===== src/rtl/bpm_link_arbiter_if.sv =====
// Stream bundle for the BPM link arbiter: NREQ source streams in, one shared
// link stream out. The arbiter takes the master view; the environment
// (sources and link sink) takes the slave view.
interface bpm_link_arbiter_if #(
  parameter int NREQ = 2
);
  logic [NREQ*32-1:0] s_tdata;
  logic [NREQ-1:0]    s_tvalid;
  logic [NREQ-1:0]    s_tlast;
  logic [NREQ-1:0]    s_tready;

  logic [31:0]        BPM_TEST_AXI_STREAM_TX_tdata;
  logic               BPM_TEST_AXI_STREAM_TX_tvalid;
  logic               BPM_TEST_AXI_STREAM_TX_tlast;
  logic               BPM_TEST_AXI_STREAM_TX_tready;

  modport master (
    input  s_tdata,
    input  s_tvalid,
    input  s_tlast,
    output s_tready,
    output BPM_TEST_AXI_STREAM_TX_tdata,
    output BPM_TEST_AXI_STREAM_TX_tvalid,
    output BPM_TEST_AXI_STREAM_TX_tlast,
    input  BPM_TEST_AXI_STREAM_TX_tready
  );

  modport slave (
    output s_tdata,
    output s_tvalid,
    output s_tlast,
    input  s_tready,
    input  BPM_TEST_AXI_STREAM_TX_tdata,
    input  BPM_TEST_AXI_STREAM_TX_tvalid,
    input  BPM_TEST_AXI_STREAM_TX_tlast,
    output BPM_TEST_AXI_STREAM_TX_tready
  );
endinterface


===== src/rtl/bpm_link_arbiter.sv =====
// Packet-granular round-robin arbiter sharing one stream link between NREQ
// sources. A grant is held for a whole packet; a packet stalled for TIMEOUT
// cycles is aborted and the rest of it is drained. An FA strobe makes the next
// arbitration restart from source 0. Internal signal/state names are
// snake_case; the externally visible ports keep the link's camelCase names.
module bpm_link_arbiter #(
  parameter int NREQ    = 2,
  parameter int TIMEOUT = 1023
) (
  input  logic                  auroraUserClk,
  input  logic                  auroraUserReset_n,
  input  logic                  auroraFAstrobe,
  input  logic [NREQ-1:0]       srcEnable,
  bpm_link_arbiter_if.master    bus,
  output logic [NREQ-1:0]       grant,
  output logic                  statusStrobe,
  output logic [1:0]            statusCode,
  output logic [15:0]           packetCount
);

  typedef enum logic [1:0] {
    ST_ARB   = 2'd0,
    ST_PASS  = 2'd1,
    ST_DRAIN = 2'd2
  } state_t;

  localparam logic [1:0]  LAST_IDX     = 2'(NREQ - 1);
  localparam logic [2:0]  NREQ_W       = 3'(NREQ);
  // The timeout fires on the edge that completes the TIMEOUT-th stalled cycle.
  localparam logic [15:0] STALL_LIMIT  = 16'(TIMEOUT - 1);
  localparam logic [1:0]  CODE_DONE    = 2'b01;
  localparam logic [1:0]  CODE_TIMEOUT = 2'b10;
  localparam logic [1:0]  CODE_DRAINED = 2'b11;

  // Reset: asserted asynchronously, released through two flops.
  logic rst_meta_r;
  logic rst_sync_r;

  state_t          state_r;
  logic [1:0]      gidx_r;
  logic [NREQ-1:0] grant_r;
  logic [1:0]      ptr_r;
  logic            fa_pend_r;
  logic [15:0]     stall_r;
  logic [15:0]     pkt_count_r;
  logic            strobe_r;
  logic [1:0]      code_r;

  // Sources padded to the maximum of four so indices are always 2 bits wide.
  logic [3:0]   valid_pad_s;
  logic [3:0]   last_pad_s;
  logic [3:0]   enable_pad_s;
  logic [127:0] data_pad_s;
  logic [3:0]   ready_pad_s;

  logic [1:0]   base_s;
  logic [2:0]   cand_ext_s;
  logic [1:0]   cand_s;
  logic         sel_found_s;
  logic [1:0]   sel_idx_s;
  logic [3:0]   grant_onehot_s;
  logic [1:0]   next_ptr_s;
  logic [1:0]   end_ptr_s;

  logic [31:0]  g_data_s;
  logic         g_valid_s;
  logic         g_last_s;
  logic [31:0]  link_data_s;
  logic         link_valid_s;
  logic         link_last_s;
  logic         beat_s;
  logic         drain_end_s;

  assign valid_pad_s  = 4'(bus.s_tvalid);
  assign last_pad_s   = 4'(bus.s_tlast);
  assign enable_pad_s = 4'(srcEnable);
  assign data_pad_s   = 128'(bus.s_tdata);

  // Two-flop release synchronizer; assertion stays immediate.
  always_ff @(posedge auroraUserClk or negedge auroraUserReset_n) begin
    if (!auroraUserReset_n) begin
      rst_meta_r <= 1'b0;
      rst_sync_r <= 1'b0;
    end else begin
      rst_meta_r <= 1'b1;
      rst_sync_r <= rst_meta_r;
    end
  end

  // Round-robin scan from ptr (or from 0 while an FA restart is pending).
  always_comb begin
    sel_found_s = 1'b0;
    sel_idx_s   = 2'd0;
    cand_ext_s  = 3'd0;
    cand_s      = 2'd0;
    if (fa_pend_r) begin
      base_s = 2'd0;
    end else begin
      base_s = ptr_r;
    end
    for (int k = 0; k < NREQ; k++) begin
      cand_ext_s = {1'b0, base_s} + 3'(k);
      if (cand_ext_s >= NREQ_W) begin
        cand_ext_s = cand_ext_s - NREQ_W;
      end else begin
        cand_ext_s = cand_ext_s;
      end
      cand_s = cand_ext_s[1:0];
      if (!sel_found_s && valid_pad_s[cand_s] && enable_pad_s[cand_s]) begin
        sel_found_s = 1'b1;
        sel_idx_s   = cand_s;
      end else begin
        sel_found_s = sel_found_s;
      end
    end
  end

  assign grant_onehot_s = 4'b0001 << sel_idx_s;
  assign next_ptr_s     = (gidx_r == LAST_IDX) ? 2'd0 : gidx_r + 2'd1;
  // A pending FA restart overrides the normal rotation on the same edge.
  assign end_ptr_s      = fa_pend_r ? 2'd0 : next_ptr_s;

  // Link mux and per-source ready, combinational from the granted source.
  always_comb begin
    g_data_s     = data_pad_s[{gidx_r, 5'd0} +: 32];
    g_valid_s    = valid_pad_s[gidx_r];
    g_last_s     = last_pad_s[gidx_r];
    ready_pad_s  = 4'd0;
    link_data_s  = 32'd0;
    link_valid_s = 1'b0;
    link_last_s  = 1'b0;
    case (state_r)
      ST_PASS: begin
        link_data_s         = g_data_s;
        link_valid_s        = g_valid_s;
        link_last_s         = g_last_s;
        ready_pad_s[gidx_r] = bus.BPM_TEST_AXI_STREAM_TX_tready;
      end
      ST_DRAIN: begin
        ready_pad_s[gidx_r] = 1'b1;
      end
      default: begin
        ready_pad_s = 4'd0;
      end
    endcase
  end

  assign beat_s      = link_valid_s & bus.BPM_TEST_AXI_STREAM_TX_tready;
  assign drain_end_s = (state_r == ST_DRAIN) & g_valid_s & g_last_s;

  // Arbitration FSM with its registered grant, status and counters.
  always_ff @(posedge auroraUserClk or negedge rst_sync_r) begin
    if (!rst_sync_r) begin
      state_r     <= ST_ARB;
      gidx_r      <= 2'd0;
      grant_r     <= '0;
      ptr_r       <= 2'd0;
      fa_pend_r   <= 1'b0;
      stall_r     <= 16'd0;
      pkt_count_r <= 16'd0;
      strobe_r    <= 1'b0;
      code_r      <= 2'b00;
    end else begin
      strobe_r <= 1'b0;
      case (state_r)
        ST_ARB: begin
          if (sel_found_s) begin
            state_r <= ST_PASS;
            gidx_r  <= sel_idx_s;
            grant_r <= grant_onehot_s[NREQ-1:0];
            stall_r <= 16'd0;
            if (fa_pend_r) begin
              ptr_r     <= 2'd0;
              fa_pend_r <= 1'b0;
            end
          end
        end
        ST_PASS: begin
          if (beat_s) begin
            stall_r <= 16'd0;
            if (link_last_s) begin
              state_r     <= ST_ARB;
              grant_r     <= '0;
              ptr_r       <= end_ptr_s;
              fa_pend_r   <= 1'b0;
              pkt_count_r <= pkt_count_r + 16'd1;
              strobe_r    <= 1'b1;
              code_r      <= CODE_DONE;
            end
          end else if (stall_r == STALL_LIMIT) begin
            state_r  <= ST_DRAIN;
            stall_r  <= stall_r + 16'd1;
            strobe_r <= 1'b1;
            code_r   <= CODE_TIMEOUT;
          end else begin
            stall_r <= stall_r + 16'd1;
          end
        end
        ST_DRAIN: begin
          if (drain_end_s) begin
            state_r   <= ST_ARB;
            grant_r   <= '0;
            ptr_r     <= end_ptr_s;
            fa_pend_r <= 1'b0;
            strobe_r  <= 1'b1;
            code_r    <= CODE_DRAINED;
          end
        end
        default: begin
          state_r <= ST_ARB;
          grant_r <= '0;
        end
      endcase
      // A new FA strobe wins over a same-edge consumption of the old one.
      if (auroraFAstrobe) begin
        fa_pend_r <= 1'b1;
      end
    end
  end

  assign bus.s_tready                      = ready_pad_s[NREQ-1:0];
  assign bus.BPM_TEST_AXI_STREAM_TX_tdata  = link_data_s;
  assign bus.BPM_TEST_AXI_STREAM_TX_tvalid = link_valid_s;
  assign bus.BPM_TEST_AXI_STREAM_TX_tlast  = link_last_s;

  assign grant        = grant_r;
  assign statusStrobe = strobe_r;
  assign statusCode   = code_r;
  assign packetCount  = pkt_count_r;

endmodule


===== src/flat_wrapper.sv =====
// flat-port wrapper written by rule: the top's interface ports become plain ports
module bpm_link_arbiter_flat 
#(
  parameter int NREQ    = 2,
  parameter int TIMEOUT = 1023
)
  (auroraUserClk, auroraUserReset_n, auroraFAstrobe, srcEnable, grant, statusStrobe, statusCode, packetCount, bus_s_tdata, bus_s_tvalid, bus_s_tlast, bus_s_tready, bus_BPM_TEST_AXI_STREAM_TX_tdata, bus_BPM_TEST_AXI_STREAM_TX_tvalid, bus_BPM_TEST_AXI_STREAM_TX_tlast, bus_BPM_TEST_AXI_STREAM_TX_tready);
  bpm_link_arbiter_if #(.NREQ(NREQ)) bus_i ();
  input  logic auroraUserClk;
  input  logic auroraUserReset_n;
  input  logic auroraFAstrobe;
  input  logic [NREQ-1:0] srcEnable;
  output logic [NREQ-1:0] grant;
  output logic statusStrobe;
  output logic [1:0] statusCode;
  output logic [15:0] packetCount;
  input wire logic [$bits(bus_i.s_tdata)-1:0] bus_s_tdata;
  input wire logic [$bits(bus_i.s_tvalid)-1:0] bus_s_tvalid;
  input wire logic [$bits(bus_i.s_tlast)-1:0] bus_s_tlast;
  output wire logic [$bits(bus_i.s_tready)-1:0] bus_s_tready;
  output wire logic [$bits(bus_i.BPM_TEST_AXI_STREAM_TX_tdata)-1:0] bus_BPM_TEST_AXI_STREAM_TX_tdata;
  output wire logic [$bits(bus_i.BPM_TEST_AXI_STREAM_TX_tvalid)-1:0] bus_BPM_TEST_AXI_STREAM_TX_tvalid;
  output wire logic [$bits(bus_i.BPM_TEST_AXI_STREAM_TX_tlast)-1:0] bus_BPM_TEST_AXI_STREAM_TX_tlast;
  input wire logic [$bits(bus_i.BPM_TEST_AXI_STREAM_TX_tready)-1:0] bus_BPM_TEST_AXI_STREAM_TX_tready;
  assign bus_i.s_tdata = bus_s_tdata;
  assign bus_i.s_tvalid = bus_s_tvalid;
  assign bus_i.s_tlast = bus_s_tlast;
  assign bus_s_tready = bus_i.s_tready;
  assign bus_BPM_TEST_AXI_STREAM_TX_tdata = bus_i.BPM_TEST_AXI_STREAM_TX_tdata;
  assign bus_BPM_TEST_AXI_STREAM_TX_tvalid = bus_i.BPM_TEST_AXI_STREAM_TX_tvalid;
  assign bus_BPM_TEST_AXI_STREAM_TX_tlast = bus_i.BPM_TEST_AXI_STREAM_TX_tlast;
  assign bus_i.BPM_TEST_AXI_STREAM_TX_tready = bus_BPM_TEST_AXI_STREAM_TX_tready;
  bpm_link_arbiter #(.NREQ(NREQ), .TIMEOUT(TIMEOUT)) u_core (.auroraUserClk(auroraUserClk), .auroraUserReset_n(auroraUserReset_n), .auroraFAstrobe(auroraFAstrobe), .srcEnable(srcEnable), .bus(bus_i), .grant(grant), .statusStrobe(statusStrobe), .statusCode(statusCode), .packetCount(packetCount));
endmodule

===== config.mk =====
export PLATFORM = asap7
export DESIGN_NAME = bpm_link_arbiter_flat
export DESIGN_NICKNAME = d
export VERILOG_FILES = /design/src/rtl/bpm_link_arbiter_if.sv /design/src/rtl/bpm_link_arbiter.sv /design/src/flat_wrapper.sv
export SDC_FILE = /design/constraint.sdc
export NUM_CORES = 1
export LEC_CHECK = 0
export BUFFER_PORTS_ARGS = -buffer_cell BUFx3_ASAP7_75t_R
export CORE_ASPECT_RATIO = 0.75
export CORE_MARGIN = 1
export CORE_UTILIZATION = 52
export CORNER = TC
export DETAILED_ROUTE_END_ITERATION = 10
export PLACE_DENSITY = 0.83
export SLEW_MARGIN = 30
export SYNTH_ARGS = -nofsm -noshare
export SYNTH_HDL_FRONTEND = slang
export SYNTH_SLANG_ARGS = --single-unit

===== constraint.sdc =====
# times in ps, capacitances in fF
create_clock -name auroraUserClk -period 396 [get_ports auroraUserClk]
set_input_delay 0 -clock auroraUserClk [delete_from_list [all_inputs] [get_ports auroraUserClk]]
set_output_delay 0 -clock auroraUserClk [all_outputs]
set_load 1 [all_outputs]

===== asap7_excerpts/config.mk =====
# From asap7/config.mk (excerpt)
# The design's config.mk overrides what is set with ?=.
export DONT_USE_CELLS          = *x1p*_ASAP7* *xp*_ASAP7*
export DONT_USE_CELLS          += SDF* ICG*
export PLACE_DENSITY ?= 0.60
export MIN_ROUTING_LAYER       ?= M2
export MIN_CLK_ROUTING_LAYER   ?= M4
export MAX_ROUTING_LAYER       ?= M7

===== asap7_excerpts/tech.lef =====
# From asap7/lef/asap7_tech_1x_201209.lef (excerpt)
LAYER M1
  TYPE ROUTING ;
  DIRECTION VERTICAL ;
  PITCH 0.036 ;
  WIDTH 0.018 ;
END M1
LAYER M2
  TYPE ROUTING ;
  DIRECTION HORIZONTAL ;
  WIDTH 0.018 ;
  PITCH 0.045 0.036 ;
END M2
LAYER M3
  TYPE ROUTING ;
  DIRECTION VERTICAL ;
  PITCH 0.036 ;
  WIDTH 0.018 ;
END M3
LAYER M4
  TYPE ROUTING ;
  DIRECTION HORIZONTAL ;
  PITCH 0.048 ;
  WIDTH 0.024 ;
END M4
LAYER M5
  TYPE ROUTING ;
  DIRECTION VERTICAL ;
  PITCH 0.048 ;
  WIDTH 0.024 ;
END M5
LAYER M6
  TYPE ROUTING ;
  DIRECTION HORIZONTAL ;
  PITCH 0.064 ;
  WIDTH 0.032 ;
END M6
LAYER M7
  TYPE ROUTING ;
  DIRECTION VERTICAL ;
  PITCH 0.064 ;
  WIDTH 0.032 ;
  TYPE ROUTING ;
  DIRECTION VERTICAL ;
END M7
# From asap7/lef/asap7sc7p5t_28_R_1x_220121a.lef (excerpt)
SITE asap7sc7p5t
  CLASS CORE ;
  SIZE 0.054 BY 0.270 ;
END asap7sc7p5t

===== asap7_excerpts/setRC.tcl =====
# From asap7/setRC.tcl (excerpt)
# Resistance in kohm and capacitance in fF, per um of wire. Final timing uses extracted values instead.
set_layer_rc -layer M2 -resistance 4.62311E-02 -capacitance 1.84542E-01
set_layer_rc -layer M3 -resistance 3.63251E-02 -capacitance 1.53955E-01
set_layer_rc -layer M4 -resistance 2.03083E-02 -capacitance 1.89434E-01
set_layer_rc -layer M5 -resistance 1.93005E-02 -capacitance 1.71593E-01
set_layer_rc -layer M6 -resistance 1.18619E-02 -capacitance 1.76146E-01
set_layer_rc -layer M7 -resistance 1.25311E-02 -capacitance 1.47030E-01
set_wire_rc -signal -resistance 3.23151E-02 -capacitance 1.73323E-01
set_wire_rc -clock -resistance 5.13971E-02 -capacitance 1.44549E-01

===== asap7_excerpts/cells.lib =====
/* Parts of the Liberty data used for synthesis and timing (excerpt, values as in the source).
   Cells: for some kinds of gate, the type with the most instances after synthesis (run 1). Some
   cells of the worst setup path after layout (run 1) are included. Some of that path's arcs have
   their delay table, with only the index points near the path's slews and loads. All files have the
   units and conditions of the first. Other cells, attributes and tables are omitted. */
/* asap7/lib/NLDM/asap7sc7p5t_AO_RVT_TT_nldm_211120.lib.gz */
library (asap7sc7p5t_AO_RVT_TT_nldm_211120) {
  delay_model : table_lookup;
  capacitive_load_unit (1,ff);
  leakage_power_unit : "1pW";
  time_unit : "1ps";
  voltage_unit : "1V";
  input_threshold_pct_fall : 50;
  input_threshold_pct_rise : 50;
  nom_temperature : 25;
  nom_voltage : 0.7;
  output_threshold_pct_fall : 50;
  output_threshold_pct_rise : 50;
  slew_lower_threshold_pct_fall : 10;
  slew_lower_threshold_pct_rise : 10;
  slew_upper_threshold_pct_fall : 90;
  slew_upper_threshold_pct_rise : 90;
  operating_conditions (PVT_0P7V_25C) {
    process : 1;
    temperature : 25;
    voltage : 0.7;
  }
  cell (AO21x1_ASAP7_75t_R) {
    area : 0.08748;
    leakage_power () {
      value : 121.333;
    }
    pin (Y) {
      direction : output;
      function : "(A1 * A2) + (B)";
      max_capacitance : 46.08;
    }
    pin (A1) {
      direction : input;
      capacitance : 0.556025;
    }
    pin (A2) {
      direction : input;
      capacitance : 0.57002;
    }
    pin (B) {
      direction : input;
      capacitance : 0.570737;
    }
  }
}
/* asap7/lib/NLDM/asap7sc7p5t_INVBUF_RVT_TT_nldm_220122.lib.gz */
library (asap7sc7p5t_INVBUF_RVT_TT_nldm_211120) {
  lu_table_template (delay_template_7x7_x1) {
    variable_1 : input_net_transition;
    variable_2 : total_output_net_capacitance;
  }
  cell (BUFx3_ASAP7_75t_R) {
    area : 0.08748;
    pin (Y) {
      direction : output;
      function : "A";
      max_capacitance : 92.16;
      timing () {
        related_pin : "A";
        timing_sense : positive_unate;
        timing_type : combinational;
        cell_rise (delay_template_7x7_x1) {
          index_1 ("10, 20, 40, 80, 160");
          index_2 ("1.44, 2.88, 5.76, 11.52, 23.04");
          values ( \
            "17.108, 19.5031, 23.7218, 31.6066, 46.9681", \
            "20.3993, 22.7706, 26.961, 34.7612, 50.1283", \
            "25.6271, 28.069, 32.3295, 40.228, 55.5787", \
            "32.6833, 35.2581, 39.5581, 47.4627, 62.842", \
            "41.9449, 44.8229, 49.3642, 57.2867, 72.6131" \
          );
        }
      }
    }
    pin (A) {
      direction : input;
      capacitance : 0.62959;
    }
  }
  cell (INVx1_ASAP7_75t_R) {
    area : 0.04374;
    leakage_power () {
      value : 51.1588;
    }
    pin (Y) {
      direction : output;
      function : "!A";
      max_capacitance : 46.08;
    }
    pin (A) {
      direction : input;
      capacitance : 0.619928;
    }
  }
}
/* asap7/lib/NLDM/asap7sc7p5t_SEQ_RVT_TT_nldm_220123.lib */
library (asap7sc7p5t_SEQ_RVT_TT_nldm_220123) {
  lu_table_template (delay_template_7x7) {
    variable_1 : input_net_transition;
    variable_2 : total_output_net_capacitance;
  }
  cell (DFFASRHQNx1_ASAP7_75t_R) {
    area : 0.37908;
    leakage_power () {
      value : 288.555;
    }
    pin (QN) {
      direction : output;
      function : "IQN";
      max_capacitance : 46.08;
      timing () {
        related_pin : "CLK";
        timing_sense : non_unate;
        timing_type : rising_edge;
        cell_rise (delay_template_7x7) {
          index_1 ("20, 40");
          index_2 ("2.88, 5.76, 11.52");
          values ( \
            "70.0939, 84.197, 108.496", \
            "75.668, 89.7751, 114.05" \
          );
        }
      }
    }
    pin (CLK) {
      direction : input;
      capacitance : 0.462899;
    }
    pin (D) {
      direction : input;
      capacitance : 0.561679;
    }
    pin (RESETN) {
      direction : input;
      capacitance : 0.73979;
    }
    pin (SETN) {
      direction : input;
      capacitance : 1.07945;
    }
    ff (IQN,IQNN) {
      clear : "!SETN";
      clocked_on : "CLK";
      next_state : "!D";
      preset : "!RESETN";
    }
  }
}
/* asap7/lib/NLDM/asap7sc7p5t_SIMPLE_RVT_TT_nldm_211120.lib.gz */
library (asap7sc7p5t_SIMPLE_RVT_TT_nldm_211120) {
  lu_table_template (delay_template_7x7_x1) {
    variable_1 : input_net_transition;
    variable_2 : total_output_net_capacitance;
  }
  cell (AND2x2_ASAP7_75t_R) {
    area : 0.08748;
    leakage_power () {
      value : 149.786;
    }
    pin (Y) {
      direction : output;
      function : "(A * B)";
      max_capacitance : 92.16;
      timing () {
        related_pin : "A";
        timing_sense : positive_unate;
        timing_type : combinational;
        cell_rise (delay_template_7x7_x1) {
          index_1 ("40, 80, 160");
          index_2 ("1.44, 2.88");
          values ( \
            "27.0086, 30.6699", \
            "32.5151, 36.3332", \
            "39.8193, 43.8073" \
          );
        }
      }
      timing () {
        related_pin : "B";
        timing_sense : positive_unate;
        timing_type : combinational;
        cell_rise (delay_template_7x7_x1) {
          index_1 ("80, 160, 320");
          index_2 ("11.52, 23.04");
          values ( \
            "57.8838, 80.9535", \
            "66.9493, 90.0904", \
            "78.5316, 101.355" \
          );
        }
      }
    }
    pin (A) {
      direction : input;
      capacitance : 0.483326;
    }
    pin (B) {
      direction : input;
      capacitance : 0.526322;
    }
  }
  cell (OR3x1_ASAP7_75t_R) {
    area : 0.08748;
    leakage_power () {
      value : 98.7865;
    }
    pin (Y) {
      direction : output;
      function : "(A) + (B) + (C)";
      max_capacitance : 46.08;
    }
    pin (A) {
      direction : input;
      capacitance : 0.591509;
    }
    pin (B) {
      direction : input;
      capacitance : 0.553062;
    }
    pin (C) {
      direction : input;
      capacitance : 0.553348;
    }
  }
}

# Word level (Yosys, flattened, before mapping)
# Cells that the tools add are included.
[op_classes]
add_sub_neg = 6
n_lt_le_gt_ge = 6
n_eq_ne = 14
shift = 2
n_mux = 59
n_bitwise = 4
n_reduce_logical = 18
[op_table]
columns = ["op", "count"]
rows = [
  ["$shiftx 128x8->32", 1],
  ["$mux 2", 21],
  ["$add 16x1->16 const B", 2],
  ["$mux 16", 2],
  ["$mux 32", 1],
  ["$pmux 16 s2", 1],
  ["$mux 1", 20],
  ["$pmux 2 s3", 3],
  ["$eq 16x10->1 const B", 1],
  ["$bmux 1 s2", 6],
  ["$reduce_and 4->1", 3],
  ["$reduce_and 5->1", 2],
  ["$lt 2x3->1 const B", 3],
  ["$ne 3x2->1 const B", 3],
  ["$pmux 2 s2", 2],
  ["$ne 2x1->1 const B", 3],
  ["$ne 3x3->1 const B", 2],
  ["$eq 2x1->1 const B", 2],
  ["$logic_and 1x1->1", 4],
  ["$reduce_and 2->1", 2],
  ["$reduce_bool 2->1", 2],
  ["$reduce_bool 4->1", 1],
  ["$sub 2x2->2 const B", 2],
  ["$add 2x1->3 const B", 1],
  ["other kinds (17)", 19],
]
[totals]
ff_bits = 46
input_bits = 74
elab_cells = 120

# Logic depth before layout (Yosys ltp)
# Gate-level depths: netlist (run 1).
[depth]
ltp_word = 14
mapped_depth = 8

# Least setup slack after synthesis (run 1)
# OpenSTA, ideal clock, no wires.
[synth_path]
path_type = "register to register"
from = "reg u_core.pkt_count_r[4], in the netlist u_core.packetCount[4]"
to = "reg u_core.pkt_count_r[15], in the netlist u_core.packetCount[15]"
arrival_time_ps = 265.7
t_required_ps = 371.4
path_slack_ps = 105.7
stages_incl_launch_ff = 6
period_less_slack_ps = 290.3
path_cell_list = "DFFASRHQNx1 OR5x1 OR2x2 OR4x1 OR5x1 XNOR2x1"
[synth_between]
elab_chain_cells = 1
[synth_rtl]
columns = ["item", "line", "text"]
rows = [
  ["start, declared", "bpm_link_arbiter.sv:45", "logic [15:0] pkt_count_r;"],
  ["start signal, assigned", "bpm_link_arbiter.sv:186", "pkt_count_r <= pkt_count_r + 16'd1;"],
  ["$add 16x1->16", "bpm_link_arbiter.sv:186", ""],
]
# Every way passes these cells.
# A chain may end at the register's enable or synchronous reset.

# Worst setup path in the final report (run 1)
[layout_path]
from = "reg u_core.state_r[1]"
to = "out bus_BPM_TEST_AXI_STREAM_TX_tvalid"
[layout_between]
elab_chain_cells = 2
[layout_rtl]
columns = ["item", "line", "text"]
rows = [
  ["start, declared", "bpm_link_arbiter.sv:39", "state_t state_r;"],
  ["start signal, assigned", "bpm_link_arbiter.sv:154", "state_r <= ST_ARB;"],
  ["start signal, assigned", "bpm_link_arbiter.sv:168", "state_r <= ST_PASS;"],
  ["start signal, assigned", "bpm_link_arbiter.sv:182", "state_r <= ST_ARB;"],
  ["$eq 2x1->1", "bpm_link_arbiter.sv:132", "case (state_r)"],
  ["$mux 1", "bpm_link_arbiter.sv:132", ""],
  ["end, declared", "flat_wrapper.sv:22", "output wire logic [$bits(bus_i.BPM_TEST_AXI_STREAM_TX_tvalid)-1:0] bus_BPM_TEST_AXI_STREAM_TX_tvalid;"],
]
# Every way passes these cells.

# Use of the excerpt's cells after synthesis (run 1)
[synth_cell_usage]
columns = ["cell", "count", "total_area_um2"]
rows = [
  ["AND2x2", 75, 6.561],
  ["AO21x1", 47, 4.112],
  ["DFFASRHQNx1", 45, 17.059],
  ["INVx1", 37, 1.618],
  ["OR3x1", 16, 1.400],
  ["BUFx3", 4, 0.350],
  ["types not in the excerpt (27)", 134, 15.003],
  ["all cells", 358, 46.102],
]

# Slew, load and delay along the final worst setup path (run 1)
# With extracted wires. A load is pins plus wire; the timer also models wire resistance, so a delay can differ from the table's value at that load.
[layout_path_start]
path_type = "register to output"
launch_clk_at_ps = 54.9
[layout_arcs]
columns = ["cell", "pins", "edges", "wire_delay_in_ps", "in_slew_ps", "fanout", "output_load_fF", "cell_delay_ps", "out_arrival_ps"]
rows = [
  ["DFFASRHQNx1", "CLK->QN", "rise->rise", 0.0, 22.5, 10, 7.83, 92.9, 147.8],
  ["AND2x2", "B->Y", "rise->rise", 1.9, 83.8, 23, 15.02, 63.2, 212.9],
  ["BUFx3", "A->Y", "rise->rise", 3.0, 76.7, 18, 12.65, 47.6, 263.6],
  ["AND2x2", "A->Y", "rise->rise", 1.2, 44.3, 1, 1.37, 27.3, 292.2],
  ["BUFx3", "A->Y", "rise->rise", 0.3, 12.2, 1, 1.42, 17.7, 310.2],
]
[layout_path_end]
arrival_time_ps = 310.4
t_required_ps = 396.0
path_slack_ps = 85.6

==> out/qor.txt, run 1 <==
Status: finished, final reports clean
Crit Path Class: flip-flop to output pin
Critical path's top delay family: flip-flops
Crit path from: u_core.state_r[1]$_DFFE_PN0P_
Final nets: 615
Largest net degree at the start of global routing: 44
CP Max Fanout: 23
Synth top cells by count: AND2x2 (75), AO21x1 (47), DFFASRHQNx1 (45)
Routed wl M4: 182 um
Clk Latency, worst-skew pair: 57 ps
Ranking of synthesized cells by area: DFFASRHQNx1 (37%), AND2x2 (14%), AO21x1 (8.9%)
CTS buffer count: 5
Setup TNS: 0 ps
Leakage power: 50.93 nW
Number of top-level pins: 131
Post-Syn Instances: 358
Final Total Pwr: 0.7082 mW
Most common cell in the netlist: AND2x2
Final Hold Vio Count: 0
Hold Crit Class: input port to flip-flop
Slowest CP cell: DFFASRHQNx1
Die Width: 12.87 um
Syn_area_per_cell: 0.1288 sq um
Post-synth top area cell: DFFASRHQNx1
Placed cells: 575
Total GRT Usage: 10.23%
Initial Utilization: 54.52%
Worst-margin pin slew: 126.9 ps
Sink Count: 45
Synth Flop Type: DFFASRHQNx1
Clock Path Buffers: 2
Finished Layout Cells: 598
Crit path cell chain: AND2x2 > BUFx3 > AND2x2 > BUFx3
Floorplan row count: 29
Root buf cell: BUFx4
Fin crit period: 310.4 ps
Via density per instance: 6.652
DR iter-0 viols: 119
Data arrival, critical path: 310 ps
Dpl hpwl: 856.3 um
Total number of vias: 3,978
GP Congestion: 0.6027
Pwr Density: 11,440 nW/um^2
Top Metal Used: M5
GR Overflow Total: 0
Max incr delay on CP: 93 ps
Utilization after layout: 73.19%
Final setup vio count: 0
Async S/R FF share, synth: 100.0%
Share of the synthesized area in the top cell type: 37.00%
Vias in the first global route: 3,589
Synth cell types: 33
Highest clock rate: 3.221 GHz
Antenna cell count: 0
H-tree depth: 2
Router iterations before antenna repair: 4
Port Buf Inserts: 130
Clock skew: 4.537 ps
Slew Viols, Final: 0
Worst EP required: 396 ps
First-pass GRT wire length: 1736 um
WL M3: 455 um
Synth Cell Area: 46.10 sq um
Post-route ant nets: 0
Residual DRC: 0
Peak supply drop: 5519 uV
Crit path buf inv count: 2
Part of the cycle the worst path needs: 78.39%
Ys Warns: 1
Final hold slack: 3.988 ps
Routed len/inst: 1.831 um
Share of layout cells above drive strength 1: 50.74%
Worst hold start: bus_BPM_TEST_AXI_STREAM_TX_tready
RSZ-0062 raised after global routing: no
CTS tree: built
Clk pin slew, worst setup/hold paths: 24 ps
Part of the Yosys area used for sequential elements: 37.00%
WL M2: 421 um
Relative slew slack: 60.35%
Max-cap violations: 0
CP startpoint kind: flip-flop
PostCTS Resize Cnt: 0
Total Wirelength: 1095 um
Synthesized flop and latch total: 45
Die Height: 10.15 um
Reg2reg start: u_core.gidx_r[0]$_DFFE_PN0P_
Filler cells: 444
Worst setup EP type: output pin
DIE AREA: 130.7 sq um
Area grow syn2layout: 34.25%
Post-CTS Setup Bufs: 0
Core Region: 84.56 sq um
worst paths after layout:
check	endpoint	slack (ps)	cells past startpoint
setup reg to reg	u_core.fa_pend_r$_DFFE_PN0P_	90	7
max in group asynchronous	u_core.stall_r[6]$_DFFE_PN0P_	277	2
hold / removal	u_core.statusCode[0]$_DFFE_PN0P_	4	5
hold reg to reg	u_core.rst_sync_r$_DFF_PN0_	47	1
min in group asynchronous	u_core.rst_sync_r$_DFF_PN0_	5	6
setup / recovery	bus_BPM_TEST_AXI_STREAM_TX_tvalid	86	4
timing repair:
item,CTS,global route
endpoints found under the setup margin,0,0
endpoints found under the hold margin,8,0
hold buffers,17,0
state kept, by name (all words and copies together) (netlist names):
register             flops
u_core.packetCount      16
u_core.rst_sync_r        1
u_core.fa_pend_r         1
u_core.grant             2
u_core.gidx_r            1
u_core.state_r           2
u_core.rst_meta_r        1
u_core.statusCode        2
u_core.statusStrobe      1
u_core.ptr_r             2
u_core.stall_r          16
worst register-to-register path, stage by stage, from the launching register on:
cell         delay (ps)
DFFASRHQNx1          76
INVx2                24
BUFx3                49
AOI221x1             32
AO32x1               47
AO21x1               34
AO21x1               24
BUFx2                18
routing by layer:
metal | vias to the layer above | GRT usage, %
M1 | 1517 | -
M2 | 2075 | 26.65
M3 | 342 | 17.64
M4 | 44 | 3.454
M5 | 0 | 2.620
M6 | 0 | 0
M7 | - | 0
stage by stage:
step           area [sq um]  worst slack, ps
6_report              61.89            85.57
5_1_grt               61.89            74.49
4_1_cts               61.89            85.85
3_5_place_dp          59.94            92.80
3_3_place_gp          59.94            99.75
2_1_floorplan         48.07            105.7
kinds of logic (layout without fill, tap and decap cells):
logic type | after synthesis | in the layout | synth area share, %
compound gates | 100 | 100 | 23.06
xor+xnor | 14 | 14 | 4.934
buf+inv | 59 | 196 | 7.179
flops | 45 | 45 | 37.00
other cells | 1 | 46 | 0.09488
simple gates | 139 | 139 | 27.74
layout make-up:
| cell class | count | area [sq um] | area share, % |
|---|---|---|---|
| Sequential cell | 45 | 17.06 | 27.56 |
| Tap cell | 58 | 1.691 | 2.733 |
| Tie cell | 46 | 2.012 | 3.251 |
| Multi-Input combinational cell | 253 | 25.69 | 41.51 |
| Timing Repair Buffer | 152 | 13.05 | 21.08 |
| Clock buffer | 6 | 0.7144 | 1.154 |
| Inverter | 38 | 1.677 | 2.709 |
power breakdown:
group / switching, mW / total (mW) / internal, mW
logic: 0.205 / 0.468 / 0.263
clock network: 0.0401 / 0.0737 / 0.0336
registers: 0.0297 / 0.167 / 0.137
cells in the final DEF, fill, tap and decap left out:
cell type and instances:
AND2x2 75, AND3x1 8, AND4x1 4, AO211x2 1
AO21x1 47, AO21x2 1, AO31x2 2, AO32x1 4
AOI211x1 1, AOI21x1 11, AOI221x1 1, BUFx10 1
BUFx2 17, BUFx3 135, BUFx4 5, DFFASRHQNx1 45
INVx1 37, INVx2 1, NAND2x1 8, NAND3x2 1
NOR2x1 3, OA211x2 1, OA21x2 14, OAI21x1 15
OAI22x1 2, OR2x2 6, OR2x4 1, OR3x1 16
OR4x1 11, OR4x2 1, OR5x1 5, TIEHIx1 46
XNOR2x1 2, XNOR2x2 12
No activity file was read; power rests on OpenSTA's default activity.
==> run 2, diff against run 1 <==
--- a/config.mk
+++ b/config.mk
@@ -8,10 +8,10 @@
 export BUFFER_PORTS_ARGS = -buffer_cell BUFx3_ASAP7_75t_R
 export CORE_ASPECT_RATIO = 0.75
 export CORE_MARGIN = 1
-export CORE_UTILIZATION = 52
+export CORE_UTILIZATION = 47
 export CORNER = TC
 export DETAILED_ROUTE_END_ITERATION = 10
-export PLACE_DENSITY = 0.83
+export PLACE_DENSITY = 0.79
 export SLEW_MARGIN = 30
 export SYNTH_ARGS = -nofsm -noshare
 export SYNTH_HDL_FRONTEND = slang
==> constraint.sdc (replaced) <==
# times in ps, capacitances in fF
create_clock -name auroraUserClk -period 260 [get_ports auroraUserClk]
set_input_delay 0 -clock auroraUserClk [delete_from_list [all_inputs] [get_ports auroraUserClk]]
set_output_delay 0 -clock auroraUserClk [all_outputs]
set_load 1 [all_outputs]
==> run 2 against run 1 <==
  * Die area is 8.7% higher
  * Critical path depth increased by 3
  * Sequential power is 39% higher
  * The run now ends with setup timing unresolved
  * Clock skew is 0.40 ps lower
  * Worst setup slack worse by 100 ps
  * Cell count increased by 11%
  * Hold slack got worse by 0.72 ps
==> out/qor.txt, run 2 (synthesis results as in run 1) <==
Worst setup EP type: flip-flop
Largest net degree at the start of global routing: 34
Reg2reg start: u_core.gidx_r[0]$_DFFE_PN0P_
Worst-margin pin slew: 71.55 ps
Clock Path Buffers: 2
Final Hold Vio Count: 0
Fin crit period: 277.6 ps
Residual DRC: 0
Finished Layout Cells: 665
Final setup vio count: 49
Reg power frac: 17.7%
GR Overflow Total: 0
Leakage power: 66.95 nW
Routed len/inst: 1.941 um
Post-route ant nets: 0
Share of layout cells above drive strength 1: 57.38%
Internal Power: 0.8251 mW
CP startpoint kind: flip-flop
Highest clock rate: 3.603 GHz
Worst EP required: 300 ps
Antenna cell count: 0
Total number of vias: 4,344
Total Wirelength: 1291 um
H-tree depth: 2
R2r setup slk: -18 ps
CTS tree: built
GP Congestion: 0.5867
Core Region: 95.37 sq um
Relative slew slack: 77.64%
Area grow syn2layout: 53.57%
Max-cap violations: 0
Total GRT Usage: 10.53%
Pwr Density: 18,540 nW/um^2
Worst r2r dst: u_core.stall_r[11]$_DFFE_PN0P_
Router iterations before antenna repair: 3
Initial Utilization: 48.34%
Commonest non-fill, non-tap cell in the layout: BUFx3
Most frequent cells in the layout: BUFx3 (175), AND2x2 (67), TIEHIx1 (46)
RSZ-0062 raised after global routing: yes
Root buf cell: BUFx4
DR iter-0 viols: 68
Part of the cycle the worst path needs: 106.8%
Placed cells: 618
Status: complete, but fails checks
Setup WS post-layout: -17.58 ps
Gate power share: 73.3%
Clk Latency, worst-skew pair: 58 ps
Number of top-level pins: 131
Floorplan row count: 31
Die Height: 10.58 um
Dpl hpwl: 931.8 um
Data arrival, critical path: 318 ps
CP Max Fanout: 7
Slew Viols, Final: 0
Crit Path Class: flip-flop to flip-flop
Clk pin slew, worst setup/hold paths: 25 ps
CTS buffer count: 5
Filler cells: 462
Final nets: 677
Final Total Pwr: 1.313 mW
Clock power share: 9.0%
Port Buf Inserts: 130
Via density per instance: 6.532
Die Width: 13.44 um
Sink Count: 45
Peak supply drop: 6461 uV
Psw: 0.4878 mW
Clock skew: 4.133 ps
First-pass GRT wire length: 1917 um
DIE AREA: 142.1 sq um
Failing checks: setup timing
Vias in the first global route: 3,951
Hold Crit Class: input port to asynchronous set/reset pin
R2R depth: 7
Sw Ratio: 37.15%
run 2: cell types whose count changed in the layout (fill, tap and decap cells not counted), moves of 3 or more:
cell	change
BUFx3	+40
BUFx6f	+13
AND2x2	-8
AND2x4	+8
BUFx12f	+8
AO21x1	-3
AO21x2	+3
run 2: stage by stage:
step / util [%] / cell area [sq um] / setup WS, ps / hold WS, ps / TNS (ps)
after global placement: 66.72 / 63.63 / -15.90 / -9.061 / -86.34
after detailed placement: 66.72 / 63.63 / -18.58 / -8.938 / -163.9
final: 74.24 / 70.80 / -17.58 / 3.271 / -395.7
after global routing: 74.24 / 70.80 / -21.50 / 3.586 / -717.9
after floorplan: - / 48.33 / -30.33 / -21.16 / -138.8
after CTS: 71.93 / 68.60 / -16.10 / 2.375 / -106.4
run 2: what timing repair did:
item	in CTS	in global routing
hold buffers	16	0
gates cloned	3	4
resized for setup	32	21
setup buffers	10	7
endpoints found under the setup margin	55	71
pin swaps	11	15
hold endpoints to repair	9	0
run 2: worst max-delay path by stage:
| stage | start | end | depth (start not counted) | slack (ps) |
|---|---|---|---|---|
| after floorplan | u_core.packetCount[4]$_DFFE_PN0P_ | u_core.packetCount[15]$_DFFE_PN0P_ | 5 | -30 |
| after global placement | u_core.packetCount[8]$_DFFE_PN0P_ | u_core.packetCount[15]$_DFFE_PN0P_ | 5 | -16 |
| after detailed placement | u_core.packetCount[7]$_DFFE_PN0P_ | u_core.packetCount[15]$_DFFE_PN0P_ | 5 | -19 |
| after CTS | u_core.packetCount[7]$_DFFE_PN0P_ | u_core.packetCount[15]$_DFFE_PN0P_ | 5 | -16 |
| after global routing | u_core.packetCount[8]$_DFFE_PN0P_ | u_core.packetCount[15]$_DFFE_PN0P_ | 5 | -22 |
| final | u_core.gidx_r[0]$_DFFE_PN0P_ | u_core.stall_r[11]$_DFFE_PN0P_ | 7 | -18 |
run 2: cell type report:
type | count | area, sq um | area share [%]
multi-input combinational | 255 | 26.94 | 38.06
timing repair buffer | 212 | 20.47 | 28.91
sequential | 45 | 17.06 | 24.09
tie | 46 | 2.012 | 2.842
tap | 62 | 1.808 | 2.554
inverter | 38 | 1.720 | 2.430
clock buffer | 6 | 0.7144 | 1.009
clock inverter | 1 | 0.07290 | 0.1030
run 2: power by group through the flow:
stage | Sequential (mW) | Combinational, mW | Clock [mW]
floorplan | 0.247 | 0.522 | 0
global placement | 0.238 | 0.779 | 0
detailed placement | 0.239 | 0.790 | 0
CTS | 0.232 | 0.886 | 0.119
global route | 0.235 | 0.996 | 0.124
finish | 0.232 | 0.963 | 0.118
run 2: metal layers:
| layer | part of all wire (%) | wire length, um | global-route usage (%) |
|---|---|---|---|
| M2 | 36 | 469 | 25.53 |
| M3 | 46 | 595 | 20.18 |
| M4 | 15 | 188 | 2.881 |
| M7 | 0 | 0 | 0 |
| M6 | 0 | 0 | 0 |
| M5 | 2.9 | 38 | 2.759 |
run 2: worst max-delay path: stages, from the launching register on:
cell and delay (ps):
DFFASRHQNx1 68, BUFx6f 28, AND2x4 20, AO21x2 40, AO21x2 39, BUFx6f 23
OR3x1 32, OAI21x1 9
==> run 3, diff against run 2 <==
--- a/config.mk
+++ b/config.mk
@@ -16,3 +16,4 @@
 export SYNTH_ARGS = -nofsm -noshare
 export SYNTH_HDL_FRONTEND = slang
 export SYNTH_SLANG_ARGS = --single-unit
+export TNS_END_PERCENT = 50
==> run 3 against run 2 <==
  * The run still ends with setup timing unresolved
  * Register-to-register slack worse by 3 ps
  * Combinational power is 3.2% lower
  * Via count is 0.21% lower
  * Non-clock buffer count stayed put
  * Die area stayed put
  * Wire length is 2.4% lower
  * Sequential share of layout area is 0.19 points higher
  * Critical path depth is 2 lower
  * Total power is 2.5% lower
  * Critical path type unchanged
  * Critical endpoint is now u_core.packetCount[15]$_DFFE_PN0P_
  * Largest cell class unchanged
==> out/qor.txt, run 3 (synthesis results as in run 1) <==
Final hold slack: 1.924 ps
Leakage power: 65.40 nW
First-pass GRT wire length: 1931 um
Setup WS post-layout: -20.95 ps
Setup TNS: -986.3 ps
Final setup vio count: 71
Utilization after layout: 73.66%
Total Wirelength: 1260 um
Die Width: 13.44 um
Placed cells: 619
Router iterations before antenna repair: 6
Data arrival, critical path: 324 ps
Clock skew: 4.121 ps
Root buf cell: BUFx4
Worst setup EP type: flip-flop
Reg power frac: 18.3%
Fin crit period: 280.9 ps
Finished Layout Cells: 664
Die Height: 10.58 um
CP startpoint kind: flip-flop
Slew Viols, Final: 0
Post-route ant nets: 0
Clock Path Buffers: 2
Gate power share: 72.8%
R2R depth: 5
Hold Crit Class: input port to asynchronous set/reset pin
Area grow syn2layout: 52.37%
Antenna cell count: 0
Highest clock rate: 3.559 GHz
Clk Latency, worst-skew pair: 59 ps
Worst EP required: 303 ps
Clock power share: 8.9%
Area occupied by multi-input gates: 27.67 sq um
Part of the cycle the worst path needs: 108.1%
Largest net degree at the start of global routing: 44
Core Region: 95.37 sq um
Pwr Density: 18,230 nW/um^2
Internal Power: 0.7917 mW
Dpl cell area: 63.64 sq um
Via density per instance: 6.529
Sw Ratio: 38.16%
CP Max Fanout: 5
Register area: 17.06 sq um
Initial Utilization: 48.34%
Dpl hpwl: 950.7 um
GP Congestion: 0.5541
Status: complete, but fails checks
Crit Path Class: flip-flop to flip-flop
Number of top-level pins: 131
Worst-margin pin slew: 135.5 ps
Final nets: 675
Port Buf Inserts: 130
Peak supply drop: 4536 uV
H-tree depth: 2
Residual DRC: 0
Floorplan row count: 31
Total GRT Usage: 10.50%
GR Overflow Total: 0
Share of layout cells above drive strength 1: 56.98%
DIE AREA: 142.1 sq um
CTS tree: built
Psw: 0.4886 mW
Final Total Pwr: 1.280 mW
Vias in the first global route: 4,171
Final Hold Vio Count: 0
Commonest non-fill, non-tap cell in the layout: BUFx3
Clk pin slew, worst setup/hold paths: 28 ps
CTS buffer count: 5
Relative slew slack: 57.64%
RSZ-0062 raised after global routing: yes
Failing checks: setup timing
Most frequent cells in the layout: BUFx3 (182), TIEHIx1 (46), AO21x1 (45), DFFASRHQNx1 (45), AND2x2 (43)
Filler cells: 494
Sink Count: 45
Worst slack, placed: -23.38 ps
DR iter-0 viols: 74
Routed len/inst: 1.898 um
Fin area: 70.25 sq um
Total number of vias: 4,335
Max-cap violations: 0
-- run 3: cell count changes in the layout (fill, tap and decap cells not counted), sizes merged --
cell / change
BUF: -1
NAND3: -1
INV: +2
OA21: -1
-- run 3: worst max-delay path, cell delays in order (launching register included) --
cell and delay, ps:
DFFASRHQNx1 65, OR5x1 53, OR2x2 27, OR4x1 50, OR5x1 56, XNOR2x1 14
-- run 3: final cells by class --
class	instances	share of cell area, %
Clock buffer	5	0.7264
Clock inverter	3	0.3736
Inverter	38	2.428
Multi-Input combinational cell	253	39.39
Sequential cell	45	24.28
Tap cell	62	2.574
Tie cell	46	2.864
Timing Repair Buffer	212	27.36
-- run 3: repair_timing --
item,in CTS,in global routing
resized for setup,50,13
pin swaps,42,25
hold endpoints to repair,12,0
setup buffers,12,3
hold buffers,16,0
gates cloned,5,1
endpoints found under the setup margin,67,74
-- run 3: path summary, 6_finish.rpt --
check                                                  startpoint                                  to  slack [ps]
max in group asynchronous             u_core.rst_sync_r$_DFF_PN0_         u_core.grant[0]$_DFFE_PN0P_         138
worst min-delay path                            auroraUserReset_n         u_core.rst_meta_r$_DFF_PN0_           2
min in group auroraUserClk                         auroraFAstrobe        u_core.fa_pend_r$_DFFE_PN0P_           7
worst max register to register  u_core.packetCount[4]$_DFFE_PN0P_  u_core.packetCount[15]$_DFFE_PN0P_         -21
worst min register to register        u_core.rst_meta_r$_DFF_PN0_         u_core.rst_sync_r$_DFF_PN0_          48
worst max-delay path            u_core.packetCount[4]$_DFFE_PN0P_  u_core.packetCount[15]$_DFFE_PN0P_         -21
-- run 3: per-layer routing --
| metal | global-route usage (%) | wire, um |
|---|---|---|
| M7 | 0 | 0 |
| M3 | 21.11 | 581 |
| M6 | 0 | 0 |
| M2 | 23.20 | 433 |
| M4 | 2.683 | 127 |
| M5 | 4.228 | 118 |
-- run 3: power groups by stage --
stage               Sequential [mW]  Combinational (mW)  Clock, mW
finish                        0.234               0.932      0.114
global route                  0.237               0.967      0.120
CTS                           0.234               0.905      0.115
detailed placement            0.240               0.797          0
global placement              0.238               0.790          0
floorplan                     0.247               0.522          0
